### src/rtl/mem_access_unit.sv
`default_nettype none
// ============================================================================
// Module   : mem_access_unit
// Purpose  : Load/store access unit between the MEM pipeline stage and the
//            data memory port. Decodes and checks the request, aligns store
//            data, generates byte enables, runs a ready handshake with a
//            bounded wait and returns sign/zero-extended load data.
// Ports    : iCPU_Clk/iCPU_Reset  - clock, async active-low reset
//            iReq/iWE/iFunct3/iAddr/iWData - request from the MEM stage
//            oStall/oDone/oRData/oFault    - pipeline side results
//            oAB/oWriteData/oByteEn/oRD/oWR, iMemReady/iReadData - memory
// Revision : 1.0 - initial release
// ============================================================================
module mem_access_unit #(
    parameter int DATAWIDTH = 32,
    parameter int ADDRWIDTH = 32,
    parameter int TIMEOUT   = 16
) (
    input  logic                 iCPU_Clk,
    input  logic                 iCPU_Reset,
    input  logic                 iReq,
    input  logic                 iWE,
    input  logic [2:0]           iFunct3,
    input  logic [ADDRWIDTH-1:0] iAddr,
    input  logic [DATAWIDTH-1:0] iWData,
    output logic                 oStall,
    output logic                 oDone,
    output logic [DATAWIDTH-1:0] oRData,
    output logic [1:0]           oFault,
    output logic [ADDRWIDTH-1:0] oAB,
    output logic [DATAWIDTH-1:0] oWriteData,
    output logic [3:0]           oByteEn,
    output logic                 oRD,
    output logic                 oWR,
    input  logic                 iMemReady,
    input  logic [DATAWIDTH-1:0] iReadData
);

    typedef enum logic [1:0] {
        S_IDLE   = 2'd0,
        S_ACCESS = 2'd1,
        S_RESP   = 2'd2
    } state_t;

    localparam logic [7:0] c_wait_last = 8'(TIMEOUT - 1);
    localparam logic [1:0] c_flt_none  = 2'b00;
    localparam logic [1:0] c_flt_align = 2'b01;
    localparam logic [1:0] c_flt_tmo   = 2'b10;
    localparam logic [1:0] c_flt_f3    = 2'b11;

    state_t                 r_state;
    state_t                 w_next;
    logic                   r_we;
    logic [2:0]             r_funct3;
    logic [1:0]             r_lane;
    logic [3:0]             r_be;
    logic [ADDRWIDTH-1:0]   r_ab;
    logic [DATAWIDTH-1:0]   r_wdata;
    logic [DATAWIDTH-1:0]   r_rdata;
    logic [1:0]             r_fault;
    logic [7:0]             r_wait;

    logic                   w_illegal;
    logic                   w_misaligned;
    logic [1:0]             w_req_fault;
    logic [3:0]             w_be;
    logic [DATAWIDTH-1:0]   w_wdata;
    logic [DATAWIDTH-1:0]   w_shifted;
    logic [DATAWIDTH-1:0]   w_load_data;
    logic                   w_timeout;

    // ------------------------------------------------------------------
    // Request decode (from the live request, used only in IDLE)
    // funct3[1:0] is the access size: 00 byte, 01 half, 10 word.
    // ------------------------------------------------------------------
    always_comb begin
        w_illegal = (iFunct3[1:0] == 2'b11);
        if (iWE) begin
            w_illegal = w_illegal | iFunct3[2];
        end else begin
            w_illegal = w_illegal | (iFunct3 == 3'b110);
        end
        w_misaligned = ((iFunct3[1:0] == 2'b01) & iAddr[0]) |
                       ((iFunct3[1:0] == 2'b10) & (|iAddr[1:0]));
        if (w_illegal) begin
            w_req_fault = c_flt_f3;
        end else if (w_misaligned) begin
            w_req_fault = c_flt_align;
        end else begin
            w_req_fault = c_flt_none;
        end
    end

    always_comb begin
        w_be    = 4'b1111;
        w_wdata = iWData;
        case (iFunct3[1:0])
            2'b00: begin
                w_be    = 4'b0001 << iAddr[1:0];
                w_wdata = {4{iWData[7:0]}};
            end
            2'b01: begin
                w_be    = 4'b0011 << iAddr[1:0];
                w_wdata = {2{iWData[15:0]}};
            end
            default: begin
                w_be    = 4'b1111;
                w_wdata = iWData;
            end
        endcase
    end

    // Load lane extraction: move the addressed lane down to bit 0 first.
    always_comb begin
        w_shifted = iReadData >> {r_lane, 3'b000};
        case (r_funct3)
            3'b000:  w_load_data = {{24{w_shifted[7]}},  w_shifted[7:0]};
            3'b001:  w_load_data = {{16{w_shifted[15]}}, w_shifted[15:0]};
            3'b100:  w_load_data = {24'd0, w_shifted[7:0]};
            3'b101:  w_load_data = {16'd0, w_shifted[15:0]};
            default: w_load_data = iReadData;
        endcase
    end

    assign w_timeout = (r_wait == c_wait_last);

    // ------------------------------------------------------------------
    // FSM
    // ------------------------------------------------------------------
    always_comb begin
        w_next = r_state;
        case (r_state)
            S_IDLE:   if (iReq) w_next = (w_req_fault == c_flt_none) ? S_ACCESS : S_RESP;
            S_ACCESS: if (iMemReady || w_timeout) w_next = S_RESP;
            S_RESP:   w_next = S_IDLE;
            default:  w_next = S_IDLE;
        endcase
    end

    always_ff @(posedge iCPU_Clk or negedge iCPU_Reset) begin
        if (!iCPU_Reset) begin
            r_state  <= S_IDLE;
            r_we     <= 1'b0;
            r_funct3 <= 3'd0;
            r_lane   <= 2'd0;
            r_be     <= 4'd0;
            r_ab     <= '0;
            r_wdata  <= '0;
            r_rdata  <= '0;
            r_fault  <= c_flt_none;
            r_wait   <= 8'd0;
        end else begin
            r_state <= w_next;
            case (r_state)
                S_IDLE: begin
                    r_wait <= 8'd0;
                    if (iReq) begin
                        r_we     <= iWE;
                        r_funct3 <= iFunct3;
                        r_lane   <= iAddr[1:0];
                        r_be     <= w_be;
                        r_ab     <= {iAddr[ADDRWIDTH-1:2], 2'b00};
                        r_wdata  <= w_wdata;
                        r_fault  <= w_req_fault;
                        r_rdata  <= '0;
                    end
                end
                S_ACCESS: begin
                    if (iMemReady) begin
                        r_rdata <= r_we ? '0 : w_load_data;
                        r_fault <= c_flt_none;
                    end else if (w_timeout) begin
                        // Store counts as not performed; no data returned.
                        r_rdata <= '0;
                        r_fault <= c_flt_tmo;
                    end else begin
                        r_wait <= r_wait + 8'd1;
                    end
                end
                default: ;
            endcase
        end
    end

    // ------------------------------------------------------------------
    // Outputs
    // ------------------------------------------------------------------
    assign oStall     = iReq & (r_state != S_RESP);
    assign oDone      = (r_state == S_RESP);
    assign oRD        = (r_state == S_ACCESS) & ~r_we;
    assign oWR        = (r_state == S_ACCESS) &  r_we;
    assign oByteEn    = (r_state == S_ACCESS) ? r_be : 4'b0000;
    assign oAB        = r_ab;
    assign oWriteData = r_wdata;
    assign oRData     = r_rdata;
    assign oFault     = r_fault;

endmodule
`default_nettype wire

### config.mk
export PLATFORM = ihp-sg13g2
export DESIGN_NAME = mem_access_unit
export DESIGN_NICKNAME = d
export VERILOG_FILES = /design/src/rtl/mem_access_unit.sv
export SDC_FILE = /design/constraint.sdc
export NUM_CORES = 1
export LEC_CHECK = 0
export ABC_CLOCK_PERIOD_IN_PS = 2800
export BUFFER_PORTS_ARGS = -buffer_cell sg13g2_buf_2
export CORE_MARGIN = 30
export CORE_UTILIZATION = 45
export DETAILED_ROUTE_END_ITERATION = 8
export MAX_ROUTING_LAYER = Metal4
export PLACE_DENSITY = 0.7
export SYNTH_ARGS = -nofsm -noshare
export SYNTH_HDL_FRONTEND = slang
export SYNTH_SLANG_ARGS = --single-unit
### constraint.sdc
create_clock -name iCPU_Clk -period 2.8 [get_ports iCPU_Clk]
set_input_delay 0.56 -clock iCPU_Clk [delete_from_list [all_inputs] [get_ports iCPU_Clk]]
set_output_delay 0.56 -clock iCPU_Clk [all_outputs]
set_load 0.005 [all_outputs]
### Word-level counts from Yosys, hierarchy flattened

Cells that the tools add are included.

| storage, ports and cells | value |
|---|---|
| register bits | 116 |
| output and inout bits | 106 |
| word-level logic and storage cells | 73 |

| cells by class | value |
|---|---|
| add/subtract/negate cells | 1 |
| equal/unequal tests | 16 |
| shift-type cells | 3 |
| muxes and demuxes | 23 |
| bitwise logic cells | 9 |
| reduce and logical (&&, ||, !) cells | 11 |

Operator list:

| cell | number |
|---|---|
| $mux W32 | 4 |
| $pmux W32 S2 | 2 |
| $pmux W32 S4 | 1 |
| $shr A32 B5 Y16 | 1 |
| $mux W8 | 2 |
| $pmux W8 S2 | 1 |
| $mux W2 | 7 |
| $ne A2 B2 Y1 const B | 5 |
| $eq A3 B3 Y1 const B | 3 |
| $add A8 B1 Y8 const B | 1 |
| $eq A8 B4 Y1 const B | 1 |
| $pmux W2 S2 | 2 |
| $pmux W4 S2 | 1 |
| $eq A2 B2 Y1 const B | 3 |
| $logic_not A2 Y1 | 3 |
| $reduce_and A3 Y1 | 2 |
| $and A1 B1 Y1 | 5 |
| $eq A2 B1 Y1 const B | 2 |
| $mux W4 | 1 |
| $reduce_and A2 Y1 | 2 |
| $shl A1 B2 Y4 const A | 1 |
| $shl A2 B2 Y4 const A | 1 |
| $eq A3 B1 Y1 const B | 1 |
| $logic_not A3 Y1 | 1 |
| 7 further kinds | 10 |

### Logic depth before layout (Yosys ltp)

Gate-level depths: netlist of the first run.

| logic depth | value |
|---|---|
| depth after elaboration | 9 |
| depth in mapped cells | 7 |
| depth with buffers taken out | 4 |

### Worst setup path after synthesis of the first run

Ideal clock, no wire load.

| timing path | value |
|---|---|
| path kind | input port to flip-flop |
| start point | in iFunct3[0] |
| end point | reg r_wdata[14], in the netlist oWriteData[14] |
| setup time | 0.122 ns |
| arrival | 1.190 ns |
| required time | 2.678 ns |
| path slack | 1.488 ns |
| cell stages on the path | 5 |
| path through | buf_1 -> nor2_1 -> buf_2 -> mux2_1 -> mux2_1 |

| between the ends | value |
|---|---|
| cells in the longest elaborated chain, start to end | 2 |
| elaborated cells between the ends (all ways) | 3 |

Ends and longest elaborated chain:

| what | line | RTL |
|---|---|---|
| start: declaration | 23 | `input logic [2:0] iFunct3,` |
| $eq A2 B1 Y1 / $logic_not A2 Y1 (equally long branches) | 97 | `case (iFunct3[1:0])` |
| $pmux W32 S2 (*) | 97 |  |
| end signal: assignment | 163 | `r_wdata <= w_wdata;` |
| end: declaration | 58 | `logic [DATAWIDTH-1:0] r_wdata;` |

Every way passes the cells marked *; elsewhere a longest branch is shown, timed or not.
A chain may end at the register's enable or synchronous reset.

### Worst setup path in the final report of the first run

| timing path | value |
|---|---|
| start point | reg r_state[0] |
| end point | out oByteEn[3] |

| between the ends | value |
|---|---|
| cells in the longest elaborated chain, start to end | 2 |

Ends and longest elaborated chain:

| what | line | RTL |
|---|---|---|
| start: declaration | 51 | `state_t r_state;` |
| start signal: assignment | 153 | `r_state <= w_next;` |
| $eq A2 B1 Y1 | 192 | `assign oByteEn = (r_state == S_ACCESS) ? r_be : 4'b0000;` |
| $mux W4 | 192 |  |
| end: declaration | 32 | `output logic [3:0] oByteEn,` |

Every way passes these cells.

==> summary.txt, run 1 <==
GRT
  – First-pass GRT wire length: 40.65 mm
  – Largest net degree at the start of global routing: 17
  – Overall routing resource usage: 11.11%
  – Grt total ovfl: 0
  – Antenna violations before repair: 0
  – Number of global-route vias before repair: approximately 5700

Synthesis
  – Compound-Gate Fraction of Synth Area: 12.34%
  – Mux contribution to synthesized area: 12.16%
  – Cells after synthesis: 577
  – Yosys warns: 1
  – XOR/XNOR share of the synthesized area: 0%
  – Seq cells post-synth: 116
  – Yosys top cell area share: 53.57%
  – Post-synth top cells: dfrbpq_1, mux2_1, o21ai_1, a21oi_1, nand2_1
  – Main flop type after synthesis: dfrbpq_1
  – Top-count cell post-synth: dfrbpq_1
  – Largest family of logic cells by synthesized area: simple AND/OR/NAND/NOR gates
  – Synth area leader: dfrbpq_1
  – Count of different cell masters after synthesis: 34
  – Synth top area cells: dfrbpq_1, mux2_1, o21ai_1
  – Sequential area share after synthesis: 53.57%
  – Syn Area/Cell: 18.39 um2
  – Netlist Area Pre-Place: 10610 um2
  – Simple-gate share of the synthesized area: 15.87%

Final layout
  – Share of layout cells above drive strength 1: 30.68%
  – FILL cells: 1178
  – Diodes inserted: 0
  – Post-Layout Cell Count: 867
  – Nets@finish: about 960
  – Util after Layout: 60.60%
  – Area Overhead vs Synth: 32.26%

Clock tree
  – Clock Tree Buf Depth: 3
  – Post_cts resized: 0
  – CTS tree: built
  – Post-CTS setup buffer count: 0
  – Clock sink total: 116
  – Cts bufs inserted: 49
  – CTS root buf: buf_8
  – Cts hold-fix bufs: 0
  – Clock Latency Late Sink: 0.37 ns
  – Clock Pin Slew Worst Setup and Hold Paths: 0.02 ns
  – H-tree Lvls: 5

Place
  – PortBufs: slightly above 200
  – HPWL Detailed: 23.06 mm
  – RePlAce Congestion: 0.7700
  – Placed cell count: 806

Setup path
  – Beginning of the worst register-to-register path: r_state[0]
  – Critical Path RT: 2.24 ns
  – Critical-path maximum fanout: 8
  – Critical path class: flip-flop to output port
  – Crit path DAT: 1.25 ns
  – CP Capture Type: output port
  – Critical path startpoint category: flip-flop
  – Critical path launch point: r_state[0]

STA
  – Fmax: 0.5516 GHz
  – Final period util: roughly 65%
  – Max-fanout violation count: 1
  – Worst-Margin Slew: 0.5488 ns
  – Post-route minimum period: 1.813 ns
  – Clk_skew: 0.005213 ns
  – RSZ-0062 raised after global routing: no
  – Hold Fails Final Rpt: 0
  – Setup_tns: 0 ns
  – Slew margin rel.: approximately four fifths
  – Pins Over Slew Limit: 0
  – Setup violators final: 0

Status
  – Status: finished with violations
  – Failing checks: max-fanout violations

Floorplan
  – Top Ports: 210
  – Starting density of the core: 45.82%
  – Well Taps: 0
  – Die Height: 213.5 um
  – DIE AREA: 45600 um2
  – Core footprint: 23150 um2
  – Die X: between 200 and 250 um
  – Rows: 40

Route
  – Initial DRT Pass Iterations: 4
  – Starting DRT DRC Count: roughly 240
  – Post-route ant nets: 0
  – Residual DRC count: 0
  – WL/cell: 32.26 um
  – Metal2 Routed Length: ~13 mm
  – Wire length on Metal3: 14.35 mm
  – Vias/cell: a little under 6
  – Wire length on Metal4: 280 um
  – Final WL: 27.97 mm
  – DR vias: 5158

Flow run
  – Max-Cap Viols: 0

Hold path
  – Min-Delay Path Class: flip-flop to flip-flop
  – Hold path start: oRData[5]

Power
  – Final Power: 0.006202 W
  – Power Density: 442.1 nW/um2
  – Peak VDD IR: 14.43 mV
  – Pleak: 689.7 nW
==> per-stage QoR <==
step                      setup WS, ns  hold slack (ns)  area, um2
after floorplan                  1.488           0.2700      10620
after global placement          0.9024           0.2843      12460
after detailed placement        0.8817           0.2886      12460
after CTS                       0.9751           0.2964      14030
after global routing            0.8628           0.3155      14030
final                           0.9871           0.2930      14030
==> kinds of logic after synthesis <==
kind of cell	after synthesis
other cells	1
buf+inv	66
mux	70
compound gates	137
flops	116
simple gates	187
==> critical path, stage by stage, from the launching register on <==
cell and delay [ns]:
dfrbpq_1 0.18, buf_1 0.17, nor2b_1 0.30, and2_1 0.15, buf_2 0.09
==> flip-flops by register name, indices dropped and copies added, names as in the netlist <==
signal and flops:
r_lane 2, oAB 30, r_be 4, oRData 32, r_state 2, r_we 1
oWriteData 32, r_funct3 3, oFault 2, r_wait 8
==> per-layer routing <==
metal   vias up  part of all wire, %  GRT usage [%]
Metal5        -                    0              -
Metal4        0                  1.0              0
Metal3       76                   51          14.66
Metal2     2413                   48          17.68
Metal1     2669                    -              -
==> placed cells by master (no fill, tap or decap), types with 3 or more instances in the layout <==
cell type  count
dfrbpq_1     116
mux2_1        69
a22oi_1       18
and4_1         3
nor4_2         3
buf_2        207
or2_1          9
nand3b_1       3
buf_1         71
o21ai_1       62
nand3_1       22
a221oi_1       3
buf_8         33
nor2b_1       26
nand2b_1      20
nor3_1         5
inv_1         28
nor2_1        30
nand2_1       43
nand4_1        9
a21oi_1       50
buf_16        16
and2_1         4
==> final cells by class <==
cell class                      count  area, um2  area share [%]
Sequential cell                   116       5683           40.50
Multi-Input combinational cell    394       4284           30.53
Timing Repair Buffer              278       2393           17.06
Clock buffer                       49       1504           10.72
Inverter                           16      87.09          0.6207
Clock inverter                     12      65.32          0.4655
Tie cell                            2      14.52          0.1035
==> power breakdown <==
| part | switching [W] | internal, W | total, W |
|---|---|---|---|
| registers | 0.000150 | 0.00272 | 0.00287 |
| clock network | 0.000653 | 0.00170 | 0.00236 |
| logic | 0.000460 | 0.000515 | 0.000975 |
==> worst paths after layout <==
path                       cells after the start              to  slack (ns)
setup / recovery                               4      oByteEn[3]        0.99
hold / removal                                 2       oRData[5]        0.29
hold reg to reg                                2       oRData[5]        0.29
min in group asynchronous                      1         oAB[16]        0.42
max in group asynchronous                      4      oRData[30]        1.67
setup reg to reg                               7  oWriteData[15]        1.03
(Power assumes the default switching activity.)
==> inputs of run 2 (changes only) <==
- ABC_AREA: default -> 1
- ABC_CLOCK_PERIOD_IN_PS: 2800 -> 1800
- clock period: 2.8 -> 1.8 ns (I/O delays scaled with it)
==> summary.txt, run 2 <==
Final layout
  – Post-Layout Cell Count: 972 (was 867)
  – Area Overhead vs Synth: 32.87% (was 32.26%)
  – Most frequent cells in the layout: buf_2, nand2_1, dfrbpq_1 (was buf_2, dfrbpq_1, buf_1)
  – Most common cell after layout, fill and taps aside: buf_2 (unchanged)
  – Share of layout cells above drive strength 1: 28.50% (was 30.68%)
  – Diodes inserted: 0 (unchanged)
  – Post-route cell area: 14140 um2 (was 14030 um2)
  – Nets@finish: 1066 (was 961)

Place
  – PortBufs: 207 (unchanged)
  – Post-place setup slack: 0.2909 ns (was 0.8817 ns)
  – Placed cell count: 911 (was 806)
  – Cell Area, Placed: 12570 um2 (was 12460 um2)
  – HPWL Detailed: 22.82 mm (was 23.06 mm)
  – RePlAce Congestion: 0.7479 (was 0.7700)

STA
  – Slew margin rel.: 85.15% (was 78.11%)
  – Worst hold slack: 0.1671 ns (was 0.2930 ns)
  – Clk_skew: 0.005103 ns (was 0.005213 ns)
  – Worst-Margin Slew: 0.3722 ns (was 0.5488 ns)
  – Final WS setup: 0.2080 ns (was 0.9871 ns)
  – Setup violators final: 0 (unchanged)
  – Hold Fails Final Rpt: 0 (unchanged)
  – Final period util: 88.44%
  – Pins Over Slew Limit: 0 (unchanged)
  – Setup_tns: 0 ns (unchanged)
  – RSZ-0062 raised after global routing: no (unchanged)
  – Fmax: 0.6281 GHz
  – Max-fanout violation count: 1 (unchanged)
  – Post-route minimum period: approximately 1.6 ns

Synthesis
  – Synth top area cells: dfrbpq_1, nand2_1, mux2_1 (was dfrbpq_1, mux2_1, o21ai_1)
  – Syn Area/Cell: 15.81 um2 (was 18.39 um2)
  – Yosys top cell area share: 53.41% (was 53.57%)
  – Seq cells post-synth: 116 (unchanged)
  – Cells after synthesis: 673 (was 577)
  – Sequential area share after synthesis: 53.41% (was 53.57%)
  – Top-count cell post-synth: nand2_1 (was dfrbpq_1)
  – Yosys warns: 1 (unchanged)
  – Post-synth top cells: nand2_1, dfrbpq_1, inv_1, nand3_1, mux2_1 (was dfrbpq_1, mux2_1, o21ai_1, a21oi_1, nand2_1)
  – Count of different cell masters after synthesis: 28 (was 34)
  – Main flop type after synthesis: dfrbpq_1 (unchanged)
  – Netlist Area Pre-Place: 10640 um2 (was 10610 um2)
  – Synth area leader: dfrbpq_1 (unchanged)

Clock tree
  – Post_cts resized: 0 (unchanged)
  – CTS tree: built (unchanged)
  – Clock Tree Buf Depth: 3 (unchanged)
  – Cts bufs inserted: 49 (unchanged)
  – CTS root buf: buf_8 (unchanged)
  – Cts hold-fix bufs: 0 (unchanged)
  – Post-CTS setup buffer count: 0 (unchanged)
  – Clock Latency Late Sink: 0.37 ns (about the same)
  – Clock Pin Slew Worst Setup and Hold Paths: 0.02 ns (about the same)
  – H-tree Lvls: 5 (unchanged)
  – Clock sink total: 116 (unchanged)

Hold path
  – Min-Delay Path Class: input port to flip-flop (was flip-flop to flip-flop)
  – Hold depth: 3 (was 2)

Route
  – Post-route ant nets: 0 (unchanged)
  – Residual DRC count: 0 (unchanged)
  – Vias/cell: 5.509 (was 5.949)
  – Final WL: 27.86 mm (was 27.97 mm)
  – Initial DRT Pass Iterations: 4 (unchanged)
  – WL/cell: 28.67 um (was 32.26 um)
  – Starting DRT DRC Count: 247 (was 238)
  – DR vias: 5355 (was 5158)

Power
  – Seq pwr share: 44.5% (was 46.3%)
  – Comb pwr share: 23.8% (was 15.7%)
  – Pint: 0.008726 W (was 0.004940 W)
  – Power Density: 819.3 nW/um2 (was 442.1 nW/um2)
  – Switching portion of total power: 24.67% (was 20.34%)
  – Peak VDD IR: 30.18 mV (was 14.43 mV)
  – P_sw: 0.002858 W (was 0.001262 W)
  – Pleak: 666.8 nW (was 689.7 nW)
  – Clock network power share: 31.7% (was 38.0%)

Setup path
  – Worst path cell trace: inv_2 -> nor2_1 -> inv_1 -> buf_1 -> nor2b_1 -> buf_2 (was buf_1 -> nor2b_1 -> and2_1 -> buf_2)
  – Critical path startpoint category: flip-flop (unchanged)
  – Slowest cell on crit path: dfrbpq_1 (was nor2b_1)
  – Crit path buf inv count: 4 (was 2)
  – Depth of the worst register-to-register path: 6 (was 7)
  – Critical path's top delay family: buffers and inverters (was simple AND/OR/NAND/NOR gates)
  – Crit path largest cell delay: 0.19 ns (was 0.30 ns)
  – Critical-path maximum fanout: 6 (was 8)
  – CP Capture Type: output port (unchanged)
  – Critical Path RT: 1.44 ns (was 2.24 ns)
  – Crit path depth: 6 (was 4)
  – Crit path DAT: 1.23 ns (was 1.25 ns)
  – Critical path class: flip-flop to output port (unchanged)

Floorplan
  – Die Height: 213.8 um (was 213.5 um)
  – Core footprint: 23150 um2 (unchanged)
  – DIE AREA: 45700 um2 (was 45600 um2)
  – Die X: 213.8 um (was 213.5 um)
  – Rows: 40 (unchanged)
  – Top Ports: 210 (unchanged)
  – Starting density of the core: 45.96% (was 45.82%)
  – Well Taps: 0 (unchanged)

GRT
  – Antenna violations before repair: 0 (unchanged)
  – First-pass GRT wire length: 40.80 mm (was 40.65 mm)
  – Overall routing resource usage: 11.19% (was 11.11%)
  – Number of global-route vias before repair: 5754 (was 5691)
  – Largest net degree at the start of global routing: 17 (unchanged)
  – Grt total ovfl: 0 (unchanged)

Status
  – Status: finished with violations (unchanged)
  – Failing checks: max-fanout violations (unchanged)

Flow run
  – Max-Cap Viols: 0 (unchanged)
run 2: area by class of cell:
type                       instances  area, um2
clock buffer                      49       1504
clock inverter                    12      65.32
fill                            1221       9012
inverter                          70      390.1
multi-input combinational        447       4088
sequential                       116       5683
tie                                2      14.52
timing repair buffer             276       2395
run 2: path summary, 6_finish.rpt:
kind / to / slack (ns) / start
max: oByteEn[3] / 0.21 / r_state[0]
min in group asynchronous: oAB[20] / 0.23 / iCPU_Reset
max reg2reg: oAB[30] / 0.32 / r_state[1]
min: r_funct3[2] / 0.17 / iFunct3[2]
min reg2reg: oFault[1] / 0.29 / oFault[1]
max in group asynchronous: oWriteData[21] / 1.05 / iCPU_Reset
run 2: metal layers:
| layer | vias up | global-route usage, % | wire length, um |
|---|---|---|---|
| Metal1 | 2866 | - | - |
| Metal3 | 92 | 14.41 | 13760 |
| Metal4 | 0 | 0 | 534 |
| Metal2 | 2397 | 18.30 | 13570 |
| Metal5 | - | - | 0 |
run 2: kinds of logic (layout without fill, tap and decap cells):
| logic type | after synthesis | after routing | synth area share, % |
|---|---|---|---|
| AND/OR/NAND/NOR | 312 | 312 | 22.99 |
| flip-flops | 116 | 116 | 53.41 |
| buffers and inverters | 109 | 407 | 8.116 |
| AO/OA/AOI/OAI | 96 | 96 | 8.775 |
| multiplexers | 39 | 39 | 6.650 |
| other | 1 | 2 | 0.06821 |
run 2: through the flow:
stage               power [W]  utilization (%)
floorplan            0.006756                -
global placement     0.007917            54.29
detailed placement   0.007961            54.29
CTS                   0.01166            61.07
global route          0.01218            61.07
finish                0.01158            61.07
run 2: power groups by stage:
| stage | sequential [W] | clock [W] | combinational (W) |
|---|---|---|---|
| 6_report | 0.00515 | 0.00368 | 0.00276 |
| 2_1_floorplan | 0.00509 | 0 | 0.00167 |
| 3_3_place_gp | 0.00517 | 0 | 0.00275 |
| 3_5_place_dp | 0.00516 | 0 | 0.00280 |
| 4_1_cts | 0.00516 | 0.00371 | 0.00280 |
| 5_1_grt | 0.00523 | 0.00385 | 0.00310 |
run 2: worst register-to-register path, stage delays in order, from the launching register on:
cell and delay [ns]:
dfrbpq_1 0.20, inv_1 0.06, nand2_1 0.15, nor2_1 0.35, buf_1 0.21, buf_1 0.20
mux2_1 0.20
